### src/rtl/disco_core_mc_if.sv
// Memory port of the DISCO core: one outstanding req/ack transaction at a time.
// The core is the master; the memory model or SoC fabric is the slave.
interface disco_core_mc_if #(
  parameter int ADDR_W = 16,
  parameter int DATA_W = 16
);
  logic              mem_req;
  logic              mem_we;
  logic [ADDR_W-1:0] mem_addr;
  logic [DATA_W-1:0] mem_wdata;
  logic [DATA_W-1:0] mem_rdata;
  logic              mem_ack;

  modport master (
    output mem_req, mem_we, mem_addr, mem_wdata,
    input  mem_rdata, mem_ack
  );

  modport slave (
    input  mem_req, mem_we, mem_addr, mem_wdata,
    output mem_rdata, mem_ack
  );
endinterface

### src/rtl/disco_core_mc.sv
// Multi-cycle DISCO core: FETCH -> [FETCH_IMM] -> EXEC -> [MEM] over a req/ack port,
// with sticky halt and illegal-instruction trap status.
module disco_core_mc #(
  parameter int                DATA_W   = 16,
  parameter int                ADDR_W   = 16,
  parameter int                NUM_REGS = 16,
  parameter logic [ADDR_W-1:0] RESET_PC = '0
) (
  input  logic                 clock,
  input  logic                 reset,
  disco_core_mc_if.master      mem,
  output logic                 halted,
  output logic                 trap,
  output logic [ADDR_W-1:0]    dbg_pc
);

  localparam int SH_W = $clog2(DATA_W);

  localparam logic [2:0] OP_LOG    = 3'd0;
  localparam logic [2:0] OP_SHIFT  = 3'd1;
  localparam logic [2:0] OP_BRANCH = 3'd2;
  localparam logic [2:0] OP_LS     = 3'd3;
  localparam logic [2:0] OP_TEST   = 3'd7;

  typedef enum logic [2:0] {
    S_FETCH,
    S_FETCH_IMM,
    S_EXEC,
    S_MEM,
    S_HALT,
    S_TRAP
  } state_t;

  state_t            state, state_next;
  logic [ADDR_W-1:0] pc;
  logic [15:0]       ir;
  logic [DATA_W-1:0] imm;
  logic [DATA_W-1:0] rf [NUM_REGS];

  // Instruction fields
  logic [2:0] op1;
  logic [3:0] op2;
  logic       i_bit;
  logic [3:0] ra, rb;

  assign op1   = ir[15:13];
  assign op2   = ir[12:9];
  assign i_bit = ir[8];
  assign ra    = ir[7:4];
  assign rb    = ir[3:0];

  logic [DATA_W-1:0] ra_val, rb_val, b_val, ea_sum;
  logic [SH_W-1:0]   shamt;
  logic              ra_bad, rb_bad;

  assign ra_val = rf[ra];
  assign rb_val = rf[rb];
  assign b_val  = i_bit ? imm : rb_val;
  assign shamt  = b_val[SH_W-1:0];
  assign ra_bad = int'(ra) >= NUM_REGS;
  assign rb_bad = int'(rb) >= NUM_REGS;
  assign ea_sum = rb_val + (i_bit ? imm : '0);

  logic [ADDR_W-1:0] mem_ea, br_target, pc_seq;

  assign mem_ea    = ADDR_W'(ea_sum) & ~ADDR_W'(1);
  assign br_target = ADDR_W'(imm) & ~ADDR_W'(1);
  assign pc_seq    = pc + (i_bit ? ADDR_W'(4) : ADDR_W'(2));

  // Decode / execute results for the instruction held in IR
  logic              illegal, is_hlt, is_ls, is_store, wr_en, take;
  logic [DATA_W-1:0] wr_data;
  logic [ADDR_W-1:0] pc_exec;

  // NOTE: every always_comb output gets a default first so no path leaves it
  // unassigned, which would otherwise infer a latch.
  always_comb begin
    illegal  = 1'b0;
    is_hlt   = 1'b0;
    is_ls    = 1'b0;
    is_store = 1'b0;
    wr_en    = 1'b0;
    take     = 1'b0;
    wr_data  = '0;

    case (op1)
      OP_LOG: begin
        wr_en = 1'b1;
        case (op2)
          4'd0:    wr_data = ra_val & b_val;
          4'd1:    wr_data = ra_val | b_val;
          4'd2:    wr_data = ra_val ^ b_val;
          4'd3:    wr_data = ra_val + b_val;
          4'd4:    wr_data = ra_val - b_val;
          default: illegal = 1'b1;
        endcase
        if (ra_bad || (!i_bit && rb_bad)) illegal = 1'b1;
      end

      OP_SHIFT: begin
        wr_en = 1'b1;
        case (op2)
          4'd0:    wr_data = ra_val << shamt;
          4'd1:    wr_data = ra_val >> shamt;
          4'd2:    wr_data = $unsigned($signed(ra_val) >>> shamt);
          default: illegal = 1'b1;
        endcase
        if (ra_bad || (!i_bit && rb_bad)) illegal = 1'b1;
      end

      OP_BRANCH: begin
        case (op2)
          4'd0:    take = $signed(ra_val) <  $signed(rb_val);
          4'd1:    take = $signed(ra_val) >= $signed(rb_val);
          4'd2:    take = ra_val <  rb_val;
          4'd3:    take = ra_val >= rb_val;
          4'd4:    take = ra_val == rb_val;
          4'd5:    take = ra_val != rb_val;
          default: illegal = 1'b1;
        endcase
        // The branch target lives in the immediate word, so I=0 is malformed
        if (!i_bit || ra_bad || rb_bad) illegal = 1'b1;
      end

      OP_LS: begin
        is_ls = 1'b1;
        case (op2)
          4'd0:    is_store = 1'b0;
          4'd1:    is_store = 1'b1;
          default: illegal  = 1'b1;
        endcase
        if (ra_bad || rb_bad) illegal = 1'b1;
      end

      OP_TEST: begin
        case (op2)
          4'd0:    is_hlt  = 1'b0;
          4'hF:    is_hlt  = 1'b1;
          default: illegal = 1'b1;
        endcase
      end

      default: illegal = 1'b1;
    endcase

    pc_exec = take ? br_target : pc_seq;
  end

  // Next-state and memory-port drive
  logic              req, we;
  logic [ADDR_W-1:0] addr;
  logic [DATA_W-1:0] wdata;

  always_comb begin
    state_next = state;
    req        = 1'b0;
    we         = 1'b0;
    addr       = '0;
    wdata      = '0;

    case (state)
      S_FETCH: begin
        req  = 1'b1;
        addr = pc;
        if (mem.mem_ack) state_next = mem.mem_rdata[8] ? S_FETCH_IMM : S_EXEC;
      end

      S_FETCH_IMM: begin
        req  = 1'b1;
        addr = pc + ADDR_W'(2);
        if (mem.mem_ack) state_next = S_EXEC;
      end

      S_EXEC: begin
        if (illegal)     state_next = S_TRAP;
        else if (is_hlt) state_next = S_HALT;
        else if (is_ls)  state_next = S_MEM;
        else             state_next = S_FETCH;
      end

      S_MEM: begin
        req   = 1'b1;
        we    = is_store;
        addr  = mem_ea;
        wdata = is_store ? ra_val : '0;
        if (mem.mem_ack) state_next = S_FETCH;
      end

      S_HALT, S_TRAP: state_next = state;

      default: state_next = S_TRAP;
    endcase
  end

  // The state register resets to FETCH, so the bus is masked by reset itself
  // to keep mem_req low for the whole reset pulse and drop it the moment reset hits.
  assign mem.mem_req   = req & reset;
  assign mem.mem_we    = we & reset;
  assign mem.mem_addr  = reset ? addr  : '0;
  assign mem.mem_wdata = reset ? wdata : '0;

  assign halted = (state == S_HALT);
  assign trap   = (state == S_TRAP);
  assign dbg_pc = pc;

  // NOTE: all sequential state uses non-blocking assignments so every flop
  // samples pre-edge values regardless of statement order.
  always_ff @(posedge clock or negedge reset) begin
    if (!reset) begin
      state <= S_FETCH;
      pc    <= RESET_PC;
      ir    <= '0;
      imm   <= '0;
      // NOTE: the register file is architecturally zero after reset, so it is
      // reset here; a plain data RAM would normally be left unreset.
      for (int k = 0; k < NUM_REGS; k++) rf[k] <= '0;
    end else begin
      state <= state_next;

      if (state == S_FETCH && mem.mem_ack)     ir  <= mem.mem_rdata[15:0];
      if (state == S_FETCH_IMM && mem.mem_ack) imm <= mem.mem_rdata;

      if (state == S_EXEC && !illegal && !is_hlt && !is_ls) begin
        pc <= pc_exec;
        if (wr_en) rf[ra] <= wr_data;
      end

      // Load/store retires only once the data phase completes
      if (state == S_MEM && mem.mem_ack) begin
        pc <= pc_exec;
        if (!is_store) rf[ra] <= mem.mem_rdata;
      end
    end
  end

endmodule

### src/flat_wrapper.sv
// flat-port wrapper written by rule: the top's interface ports become plain ports
module disco_core_mc_flat 
#(
  parameter int                DATA_W   = 16,
  parameter int                ADDR_W   = 16,
  parameter int                NUM_REGS = 16,
  parameter logic [ADDR_W-1:0] RESET_PC = '0
)
  (clock, reset, halted, trap, dbg_pc, mem_mem_req, mem_mem_we, mem_mem_addr, mem_mem_wdata, mem_mem_rdata, mem_mem_ack);
  disco_core_mc_if #(.ADDR_W(ADDR_W), .DATA_W(DATA_W)) mem_i ();
  input  logic clock;
  input  logic reset;
  output logic halted;
  output logic trap;
  output logic [ADDR_W-1:0] dbg_pc;
  output wire logic [$bits(mem_i.mem_req)-1:0] mem_mem_req;
  output wire logic [$bits(mem_i.mem_we)-1:0] mem_mem_we;
  output wire logic [$bits(mem_i.mem_addr)-1:0] mem_mem_addr;
  output wire logic [$bits(mem_i.mem_wdata)-1:0] mem_mem_wdata;
  input wire logic [$bits(mem_i.mem_rdata)-1:0] mem_mem_rdata;
  input wire logic [$bits(mem_i.mem_ack)-1:0] mem_mem_ack;
  assign mem_mem_req = mem_i.mem_req;
  assign mem_mem_we = mem_i.mem_we;
  assign mem_mem_addr = mem_i.mem_addr;
  assign mem_mem_wdata = mem_i.mem_wdata;
  assign mem_i.mem_rdata = mem_mem_rdata;
  assign mem_i.mem_ack = mem_mem_ack;
  disco_core_mc #(.DATA_W(DATA_W), .ADDR_W(ADDR_W), .NUM_REGS(NUM_REGS), .RESET_PC(RESET_PC)) u_core (.clock(clock), .reset(reset), .mem(mem_i), .halted(halted), .trap(trap), .dbg_pc(dbg_pc));
endmodule
### config.mk
export PLATFORM = ihp-sg13g2
export DESIGN_NAME = disco_core_mc_flat
export DESIGN_NICKNAME = d
export VERILOG_FILES = /design/src/rtl/disco_core_mc_if.sv /design/src/rtl/disco_core_mc.sv /design/src/flat_wrapper.sv
export SDC_FILE = /design/constraint.sdc
export NUM_CORES = 1
export LEC_CHECK = 0
export ABC_CLOCK_PERIOD_IN_PS = 4870
export BUFFER_PORTS_ARGS = -buffer_cell sg13g2_buf_4
export CORE_MARGIN = 20
export CORE_UTILIZATION = 67
export DETAILED_ROUTE_END_ITERATION = 7
export HOLD_SLACK_MARGIN = 0.15
export PLACE_DENSITY = 0.95
export SLEW_MARGIN = 15
export SYNTH_ARGS = -nofsm -noshare
export SYNTH_HDL_FRONTEND = slang
export SYNTH_SLANG_ARGS = --single-unit
export TNS_END_PERCENT = 5
### constraint.sdc
create_clock -name clock -period 4.87 [get_ports clock]
set_clock_uncertainty 0.05 [all_clocks]
set_input_delay 0.2435 -clock clock [delete_from_list [all_inputs] [get_ports clock]]
set_output_delay 0.2435 -clock clock [all_outputs]
set_load 0.03 [all_outputs]
# ---- Word-level counts from Yosys, hierarchy flattened
# Index checks and enable logic that the tools add are counted.
# W data, S select, Z words.
dict set report totals {
  in_bits 19
  register_bits 307
  word_cells 139
  output_inout_bits 52
}
dict set report op_classes {
  reduce_logical 23
  magnitude_cmp 7
  n_eq_ne 20
  addsub 5
  shift 3
  mux 53
  bitwise 8
}
# cell count
set op_table {}
lappend op_table {{$mux W256} 4}
lappend op_table {{$bwmux W256} 2}
lappend op_table {{$mux W16} 14}
lappend op_table {{$bmux W16 S4} 2}
lappend op_table {{$pmux W16 S3} 2}
lappend op_table {{$pmux W16 S5} 1}
lappend op_table {{$demux W16 S4} 1}
lappend op_table {{$add A16 B16 Y16} 3}
lappend op_table {{$ge A16 B16 Y1} 2}
lappend op_table {{$lt A16 B16 Y1} 2}
lappend op_table {{$pmux W16 S2} 1}
lappend op_table {{$mux W3} 6}
lappend op_table {{$add A16 B2 Y16 const B} 1}
lappend op_table {{$and A16 B16 Y16} 1}
lappend op_table {{$eq A16 B16 Y1} 1}
lappend op_table {{$ne A16 B16 Y1} 1}
lappend op_table {{$or A16 B16 Y16} 1}
lappend op_table {{$shl A16 B4 Y16} 1}
lappend op_table {{$shr A16 B4 Y16} 1}
lappend op_table {{$sshr A16 B4 Y16} 1}
lappend op_table {{$sub A16 B16 Y16} 1}
lappend op_table {{$xor A16 B16 Y16} 1}
lappend op_table {{$mux W1} 15}
lappend op_table {{$pmux W3 S5} 1}
lappend op_table {{other kinds (26)} 53}

# ---- Longest topological paths before layout
# Gate-level depths: netlist of run 1.
dict set report logic_depth {
  ltp_word 14
  mapped_depth 28
  depth_no_buf 17
}

# ---- Worst setup path after synthesis of run 1
# No wires, ideal clock.
dict set report synth_path {
  path_kind {register to register}
  start {reg u_core.ir[1]}
  end {reg u_core.rf[110] (netlist name)}
  required_time_ns 4.696
  path_stages_with_launch 26
  arrival_time_ns 3.124
  path_slack_ns 1.573
  synth_period_minus_slack_ns 3.297
  n_path_buf 9
  setup_ns 0.124
  path_cell_list {dfrbpq_1 buf_16 buf_4 mux4_1 mux4_1 buf_2 mux2_1 buf_1 nor2_1 nand3_1 buf_2 mux2_1 nand4_1 nor2b_1 buf_1 a221oi_1 nor4_2 a22oi_1 buf_4 or3_1 a221oi_1 nand4_1 a221oi_1 buf_8 buf_16 o21ai_1}
}
dict set report synth_between {
  elab_chain_len 14
}
# item line_no
set synth_rtl {}
lappend synth_rtl {{start, declared} disco_core_mc.sv:36} ;# logic [15:0] ir;
lappend synth_rtl {{start signal, assigned} disco_core_mc.sv:220} ;# if (state == S_FETCH && mem.mem_ack) ir <= mem.mem_rdata[15:0];
lappend synth_rtl {{$not A4 Y5 (implied by the code) *} disco_core_mc.sv:57} ;# assign rb_val = rf[rb];
lappend synth_rtl {{$bmux W16 S4 *} disco_core_mc.sv:57}
lappend synth_rtl {{$mux W16 (implied by the code) * (2 in series)} disco_core_mc.sv:57}
lappend synth_rtl {{$mux W16 *} disco_core_mc.sv:58} ;# assign b_val = i_bit ? imm : rb_val;
lappend synth_rtl {{$sub A16 B16 Y16, or another cell as far along} disco_core_mc.sv:94} ;# 4'd4: wr_data = ra_val - b_val;
lappend synth_rtl {{$pmux W16 S5 or $pmux W16 S3 (tied branches)} {disco_core_mc.sv:89, disco_core_mc.sv:102}}
lappend synth_rtl {{$pmux W16 S2 *} disco_core_mc.sv:86} ;# case (op1)
lappend synth_rtl {{$bwmux W256 *} disco_core_mc.sv:225} ;# if (wr_en) rf[ra] <= wr_data;
lappend synth_rtl {{$mux W256 *} disco_core_mc.sv:225}
lappend synth_rtl {{$mux W256 *} disco_core_mc.sv:223} ;# if (state == S_EXEC && !illegal && !is_hlt && !is_ls) begin
lappend synth_rtl {{$bwmux W256} disco_core_mc.sv:231} ;# if (!is_store) rf[ra] <= mem.mem_rdata;
lappend synth_rtl {{$mux W256} disco_core_mc.sv:231}
lappend synth_rtl {{$mux W256 *} disco_core_mc.sv:229} ;# if (state == S_MEM && mem.mem_ack) begin
lappend synth_rtl {{end signal, assigned by index} disco_core_mc.sv:225}
lappend synth_rtl {{end signal, assigned by index} disco_core_mc.sv:231}
lappend synth_rtl {{end, declared} disco_core_mc.sv:38} ;# logic [DATA_W-1:0] rf [NUM_REGS];
# Mark *: on every way between the ends. The rest lies on a longest branch, timed or not. The select of a mux whose other input is x is not followed.
# A chain may end at the register's enable or synchronous reset.

# ---- Worst setup path after layout of run 1
dict set report layout_path {
  start {reg u_core.ir[1]}
  end {reg u_core.rf[238] (netlist name)}
}
# Same word-level chain as after synthesis.

==> results of run 1 <==
## worst register-to-register path, stage by stage, from the launching register on
cell and delay (ns):
dfrbpq_1 0.34, buf_1 0.33, mux4_1 0.39, mux4_1 0.36, a21o_1 0.18, nor2_1 0.11, nand3_1 0.26, buf_1 0.18
a221oi_1 0.17, nand4_1 0.27, or3_1 0.20, a221oi_1 0.12, nor4_2 0.09, a22oi_1 0.27, o21ai_1 0.18, nand4_1 0.09
nand4_1 0.12, a221oi_1 0.48, buf_2 0.27, o21ai_1 0.11
## power breakdown
group	internal (mW)	total [mW]	switching [mW]
sequential	4.06	4.50	0.443
combinational	2.96	6.44	3.47
clock	1.35	2.14	0.786
total	8.37	13.1	4.70
## cells in the mapped netlist
library cell,instances,area (µm²)
or3_1,9,114
nand2_1,428,3110
inv_4,1,10.9
and4_1,2,29.0
a221oi_1,27,392
mux2_1,72,1310
buf_8,9,212
nor2_2,2,21.8
nand3_1,42,381
mux4_1,153,5830
buf_1,234,1700
nor2_1,140,1020
nand2_2,2,21.8
tielo,1,7.26
dfrbpq_1,306,15000
a22oi_1,63,683
nor4_1,8,87.1
o21ai_1,414,3760
inv_1,61,332
or3_2,1,14.5
and3_2,1,12.7
or2_1,21,191
a21oi_2,1,14.5
a21o_1,23,292
nand4_1,14,152
inv_2,1,7.26
a21oi_1,105,953
buf_2,54,490
buf_4,18,261
xor2_1,19,276
nand3b_1,8,102
buf_16,6,272
nor3_1,39,354
nand2b_1,36,327
and2_1,51,463
xnor2_1,68,987
or4_1,4,58.1
and3_1,6,76.2
nor2b_1,31,281
nor4_2,1,21.8
## final timing paths
kind | start | slack, ns | endpoint | cells after the start
worst min-delay path | u_core.rf[44] | 0.25 | u_core.rf[44] | 2
worst min register to register | u_core.rf[44] | 0.25 | u_core.rf[44] | 2
min in group asynchronous | reset | 0.31 | u_core.rf[35] | 2
worst max-delay path | u_core.ir[1] | 0.17 | u_core.rf[238] | 19
max in group asynchronous | reset | 2.71 | u_core.rf[12] | 9
worst max register to register | u_core.ir[1] | 0.17 | u_core.rf[238] | 19
## repair_timing
action / in CTS / in global routing
setup buffers: 0 / 5
resized for setup: 0 / 4
hold buffers: 17 / 0
endpoints found under the hold margin: 34 / 0
setup endpoints to repair: 0 / 21
## registers in the layout (all words and copies together) (netlist names)
name	flops
u_core.rf	256
u_core.imm	16
u_core.ir	16
u_core.dbg_pc	15
u_core.state	3
## layout make-up
type                    count  area [µm²]  share of cell area (%)
multi-input cells        1791       21300                    50.4
flip-flops and latches    306       15000                    35.4
repair buffers            395        3540                    8.37
clock buffers              50        2070                    4.90
inverters                  63         350                   0.828
tie cells                   2        14.5                  0.0343
## layer usage
layer   track usage (%)  vias up
Metal1                -     9307
Metal2             44.6    10736
Metal3             25.1     2842
Metal4             6.45      209
Metal5            0.162        -
## cells by family (layout without fill, tap and decap cells)
family	Yosys count	in the layout	share of synthesized area, %
and+or+nand+nor	846	846	17.2
DFF	306	306	37.9
other	1	2	0.0183
AOI/OAI and AO/OA	633	633	15.4
buffers and inverters	384	508	8.29
muxes	225	225	18.0
xor gates and xnor gates	87	87	3.19
==> impl_metrics.ini, run 1 <==
[finish]
nFillCells = 2227
stdcell_area_um2 = 42300
area_delta_synth_final_pct = 6.78
drive_above_1_share_pct = 5.45
final_nets = 2626
fin_util_pct = 73.1
fin_cells = 2607
final_common_cell = nand2_1
layout_common_cells = nand2_1, o21ai_1, dfrbpq_1, buf_1, mux4_1
diodes = 0

[sta]
period_needed_ns = 4.70
setup_viol = 0
hold_viol_final = 0
drv_fanout = 0
rsz0062_at_grt = true
fin_crit_sh_pct = 96.6
drv_slew = 0
worst_slack_ns = 0.167
fin_setup_tns_ns = 0
tightest_slew_ns = 0.673
slew_headroom_pct = 73.2
fmax_mhz = 213
hold_slack_ns = 0.249

[run_status]
status = finished, final reports clean

[setup_path]
worst_setup_path_end_kind = register
critPathBufInv = 3
path_cells = buf_1 > mux4_1 > mux4_1 > a21o_1 > nor2_1 > nand3_1 > buf_1 > a221oi_1 > nand4_1 > or3_1 > a221oi_1 > nor4_2 > a22oi_1 > o21ai_1 > nand4_1 > nand4_1 > a221oi_1 > buf_2 > o21ai_1
setup.worst_path.start_class = register
slowest_stage = a221oi_1
crit_family = compound AO/OA/AOI/OAI gates
max_stage_delay_ns = 0.48
crit_fanout = 8
critPathKind = register to register
critical_path_arrival_ns = 4.84
required_ns = 5.01

[floorplanning]
tap_cells = 0
die_y_um = 283
core_um2 = 57800
ios = 71
dieArea_um2 = 80200
fp-row-count = 63
start_util_pct = 68.5
die_x_um = 283

[synth]
synthesis.area_um2 = 39600
syn_area_per_cell_um2 = 16.0
synth_warnings = 1
netlist-cell-type-count = 40
yosysSeqAreaShare_pct = 37.9
syn-instance-count = 2482
synth_seq_cells = 306

[routing]
ant_nets = 0
metal2_length_um = 46900
maxUsedRoutingLayer = Metal5
via_per_inst = 8.86
drt-pass1-iter-count = 5
drt-wirelength-per-cell_um = 44.6
dr_wl_metal3_um = 44800
drc = 0
wl_um = 116000
via_count = 23094
drtIter0Drc = 3556
wl_metal4_um = 23200

[clock_tree]
clock_path_buffers = 3
clock_latency_ns = 0.32
ctsHtreeMaxLevel = 3
cts-root-buf = buf_8
path_clk_slew_ns = 0.03
cts_tree = built
cts_buffers = 48
cts.sinks = 306

[global_routing]
grt_pass1_vias = 20867
grt_max_degree = 9
gr-total-overflow = 0
antenna_found_initial = 0
grt_pass1_wl_um = 169000
grt_usage_pct = 18.4

[place]
io_buffers = 68
place_ws_ns = 0.421
gp_congestion = 0.590
dpl.hpwl_um = 81700
placed_area_um2 = 39900
placed_cells = 2535

[hold_path]
hp-class = register to register

[run]
max_cap_violations = 0

[power]
peakVddDrop_v = 0.00668
finalPower_mw = 13.1
power.density_nw_per_um2 = 309
power_leakage_nw = 1310
Power figures use the tool's default switching activity.
==> run 2, diff against run 1 <==
--- a/config.mk
+++ b/config.mk
@@ -6,10 +6,10 @@
 export NUM_CORES = 1
 export LEC_CHECK = 0
 export ABC_CLOCK_PERIOD_IN_PS = 4870
-export BUFFER_PORTS_ARGS = -buffer_cell sg13g2_buf_4
 export CORE_MARGIN = 20
 export CORE_UTILIZATION = 67
 export DETAILED_ROUTE_END_ITERATION = 7
+export DONT_BUFFER_PORTS = 1
 export HOLD_SLACK_MARGIN = 0.15
 export PLACE_DENSITY = 0.95
 export SLEW_MARGIN = 15
==> run 2 against run 1 <==
Non-clock buffer count decreased by 106; routed wire length decreased by 4.8%; clock-buffer cell count unchanged; critical path type unchanged; critical endpoint is now u_core.dbg_pc[5]; highest routed layer unchanged.
==> impl_metrics.ini, run 2 (same netlist as run 1, synthesis figures left out) <==
[run_status]
status = finished, final reports clean

[finish]
stdcell_area_um2 = 41100
largest-register = u_core.rf
largest_reg_flops = 256
nFillCells = 2310
regArea_um2 = 15000
fin_cells = 2501
diodes = 0
final_nets = 2520
drive_above_1_share_pct = 3.36
multi_input_area_um2 = 21300
layout_common_cells = nand2_1, o21ai_1, dfrbpq_1, buf_1, mux4_1
area_delta_synth_final_pct = 3.83
final_common_cell = nand2_1
largestRegisters = u_core.rf (256), u_core.imm (16), u_core.ir (16)
fin_util_pct = 71.1

[global_routing]
gr-total-overflow = 0
grt_pass1_vias = 20021
antenna_found_initial = 1
grt_usage_pct = 17.4
grt_max_degree = 317
grt_pass1_wl_um = 161000

[setup_path]
required_ns = 5.00
slowest_stage = dfrbpq_1
critPathKind = register to register
crit_fanout = 8
path_cells = buf_2 > buf_1 > buf_1 > mux4_1 > mux4_1 > nor2b_1 > nor2b_1 > nand4_1 > nor4_1 > nand3b_1 > o21ai_1 > nor3_1 > a21oi_1 > a21oi_1 > xnor2_1 > o21ai_1 > buf_2 > buf_1 > nand2_1 > o21ai_1 > a22oi_1
max_stage_delay_ns = 0.38
setup.worst_path.start_class = register
worst_setup_path_end_kind = register
critPathBufInv = 5
crit_family = buffers and inverters
critical_path_arrival_ns = 4.84

[place]
place_ws_ns = 0.372
placed_area_um2 = 38700
io_buffers = 0
gp_congestion = 0.570
placed_cells = 2429
dpl.hpwl_um = 79200

[routing]
via_count = 22189
ant_nets = 0
drt-pass1-iter-count = 5
drc = 0
wl_um = 111000
drt-wirelength-per-cell_um = 44.3
drtIter0Drc = 3123
via_per_inst = 8.87

[power]
power.density_nw_per_um2 = 312
peakVddDrop_v = 0.00683
power_leakage_nw = 1360
finalPower_mw = 12.8

[clock_tree]
cts-root-buf = buf_8
cts.sinks = 306
clock_path_buffers = 3
path_clk_slew_ns = 0.03
cts_buffers = 48
clock_latency_ns = 0.32
ctsHtreeMaxLevel = 3
cts_tree = built

[floorplanning]
tap_cells = 0
die_y_um = 283
die_x_um = 283
fp-row-count = 63
core_um2 = 57800
start_util_pct = 68.5
ios = 71
dieArea_um2 = 80200

[sta]
drv_slew = 0
drv_fanout = 0
fin_crit_sh_pct = 96.6
setup_viol = 0
slew_headroom_pct = 76.8
fmax_mhz = 212
hold_viol_final = 0
tightest_slew_ns = 0.583
worst_slack_ns = 0.163
rsz0062_at_grt = false
fin_setup_tns_ns = 0
period_needed_ns = 4.71
hold_slack_ns = 0.0674

[hold_path]
hp-class = input pin to async pin

[run]
max_cap_violations = 0
[run 2: cell count changes in the layout (fill, tap and decap cells not counted), sizes merged]
| cell | previous run | this run |
|---|---|---|
| buf | 428 | 321 |
| dlygate4sd3 | 17 | 18 |
[run 2: power breakdown]
| part | internal, mW | total (mW) | switching (mW) |
|---|---|---|---|
| logic | 2.89 | 6.15 | 3.26 |
| registers | 4.06 | 4.55 | 0.496 |
| clock network | 1.35 | 2.13 | 0.774 |
[run 2: path summary, 6_finish.rpt]
path                                  start          endpoint  slack [ns]  depth (start not counted)
min in group clock         mem_mem_rdata[2]    u_core.rf[178]        0.18                          2
max reg2reg                    u_core.ir[0]  u_core.dbg_pc[5]        0.16                         21
max in group asynchronous             reset     u_core.rf[28]        4.31                          0
max                            u_core.ir[0]  u_core.dbg_pc[5]        0.16                         21
min                                   reset    u_core.rf[228]        0.07                          0
min reg2reg                  u_core.rf[156]    u_core.rf[156]        0.25                          2
[run 2: timing repair]
item / in CTS / in global routing
endpoints found under the setup margin: 0 / 26
hold buffers: 18 / 0
resized for setup: 0 / 1
setup buffers: 0 / 4
hold endpoints to repair: 34 / 0
[run 2: cell type report]
cell class                 count  area share, %
clock buffer                  50           5.04
tie                            2         0.0353
inverter                      63          0.852
sequential                   306           36.5
multi-input combinational   1791           51.9
timing repair buffer         289           5.76
[run 2: per-layer routing]
metal | share of wire (%) | wire length (µm) | track usage [%]
Metal2 | 42 | 46500 | 43.0
Metal3 | 39 | 43300 | 24.1
Metal4 | 18 | 19900 | 5.03
Metal5 | 1.0 | 1110 | 0.128
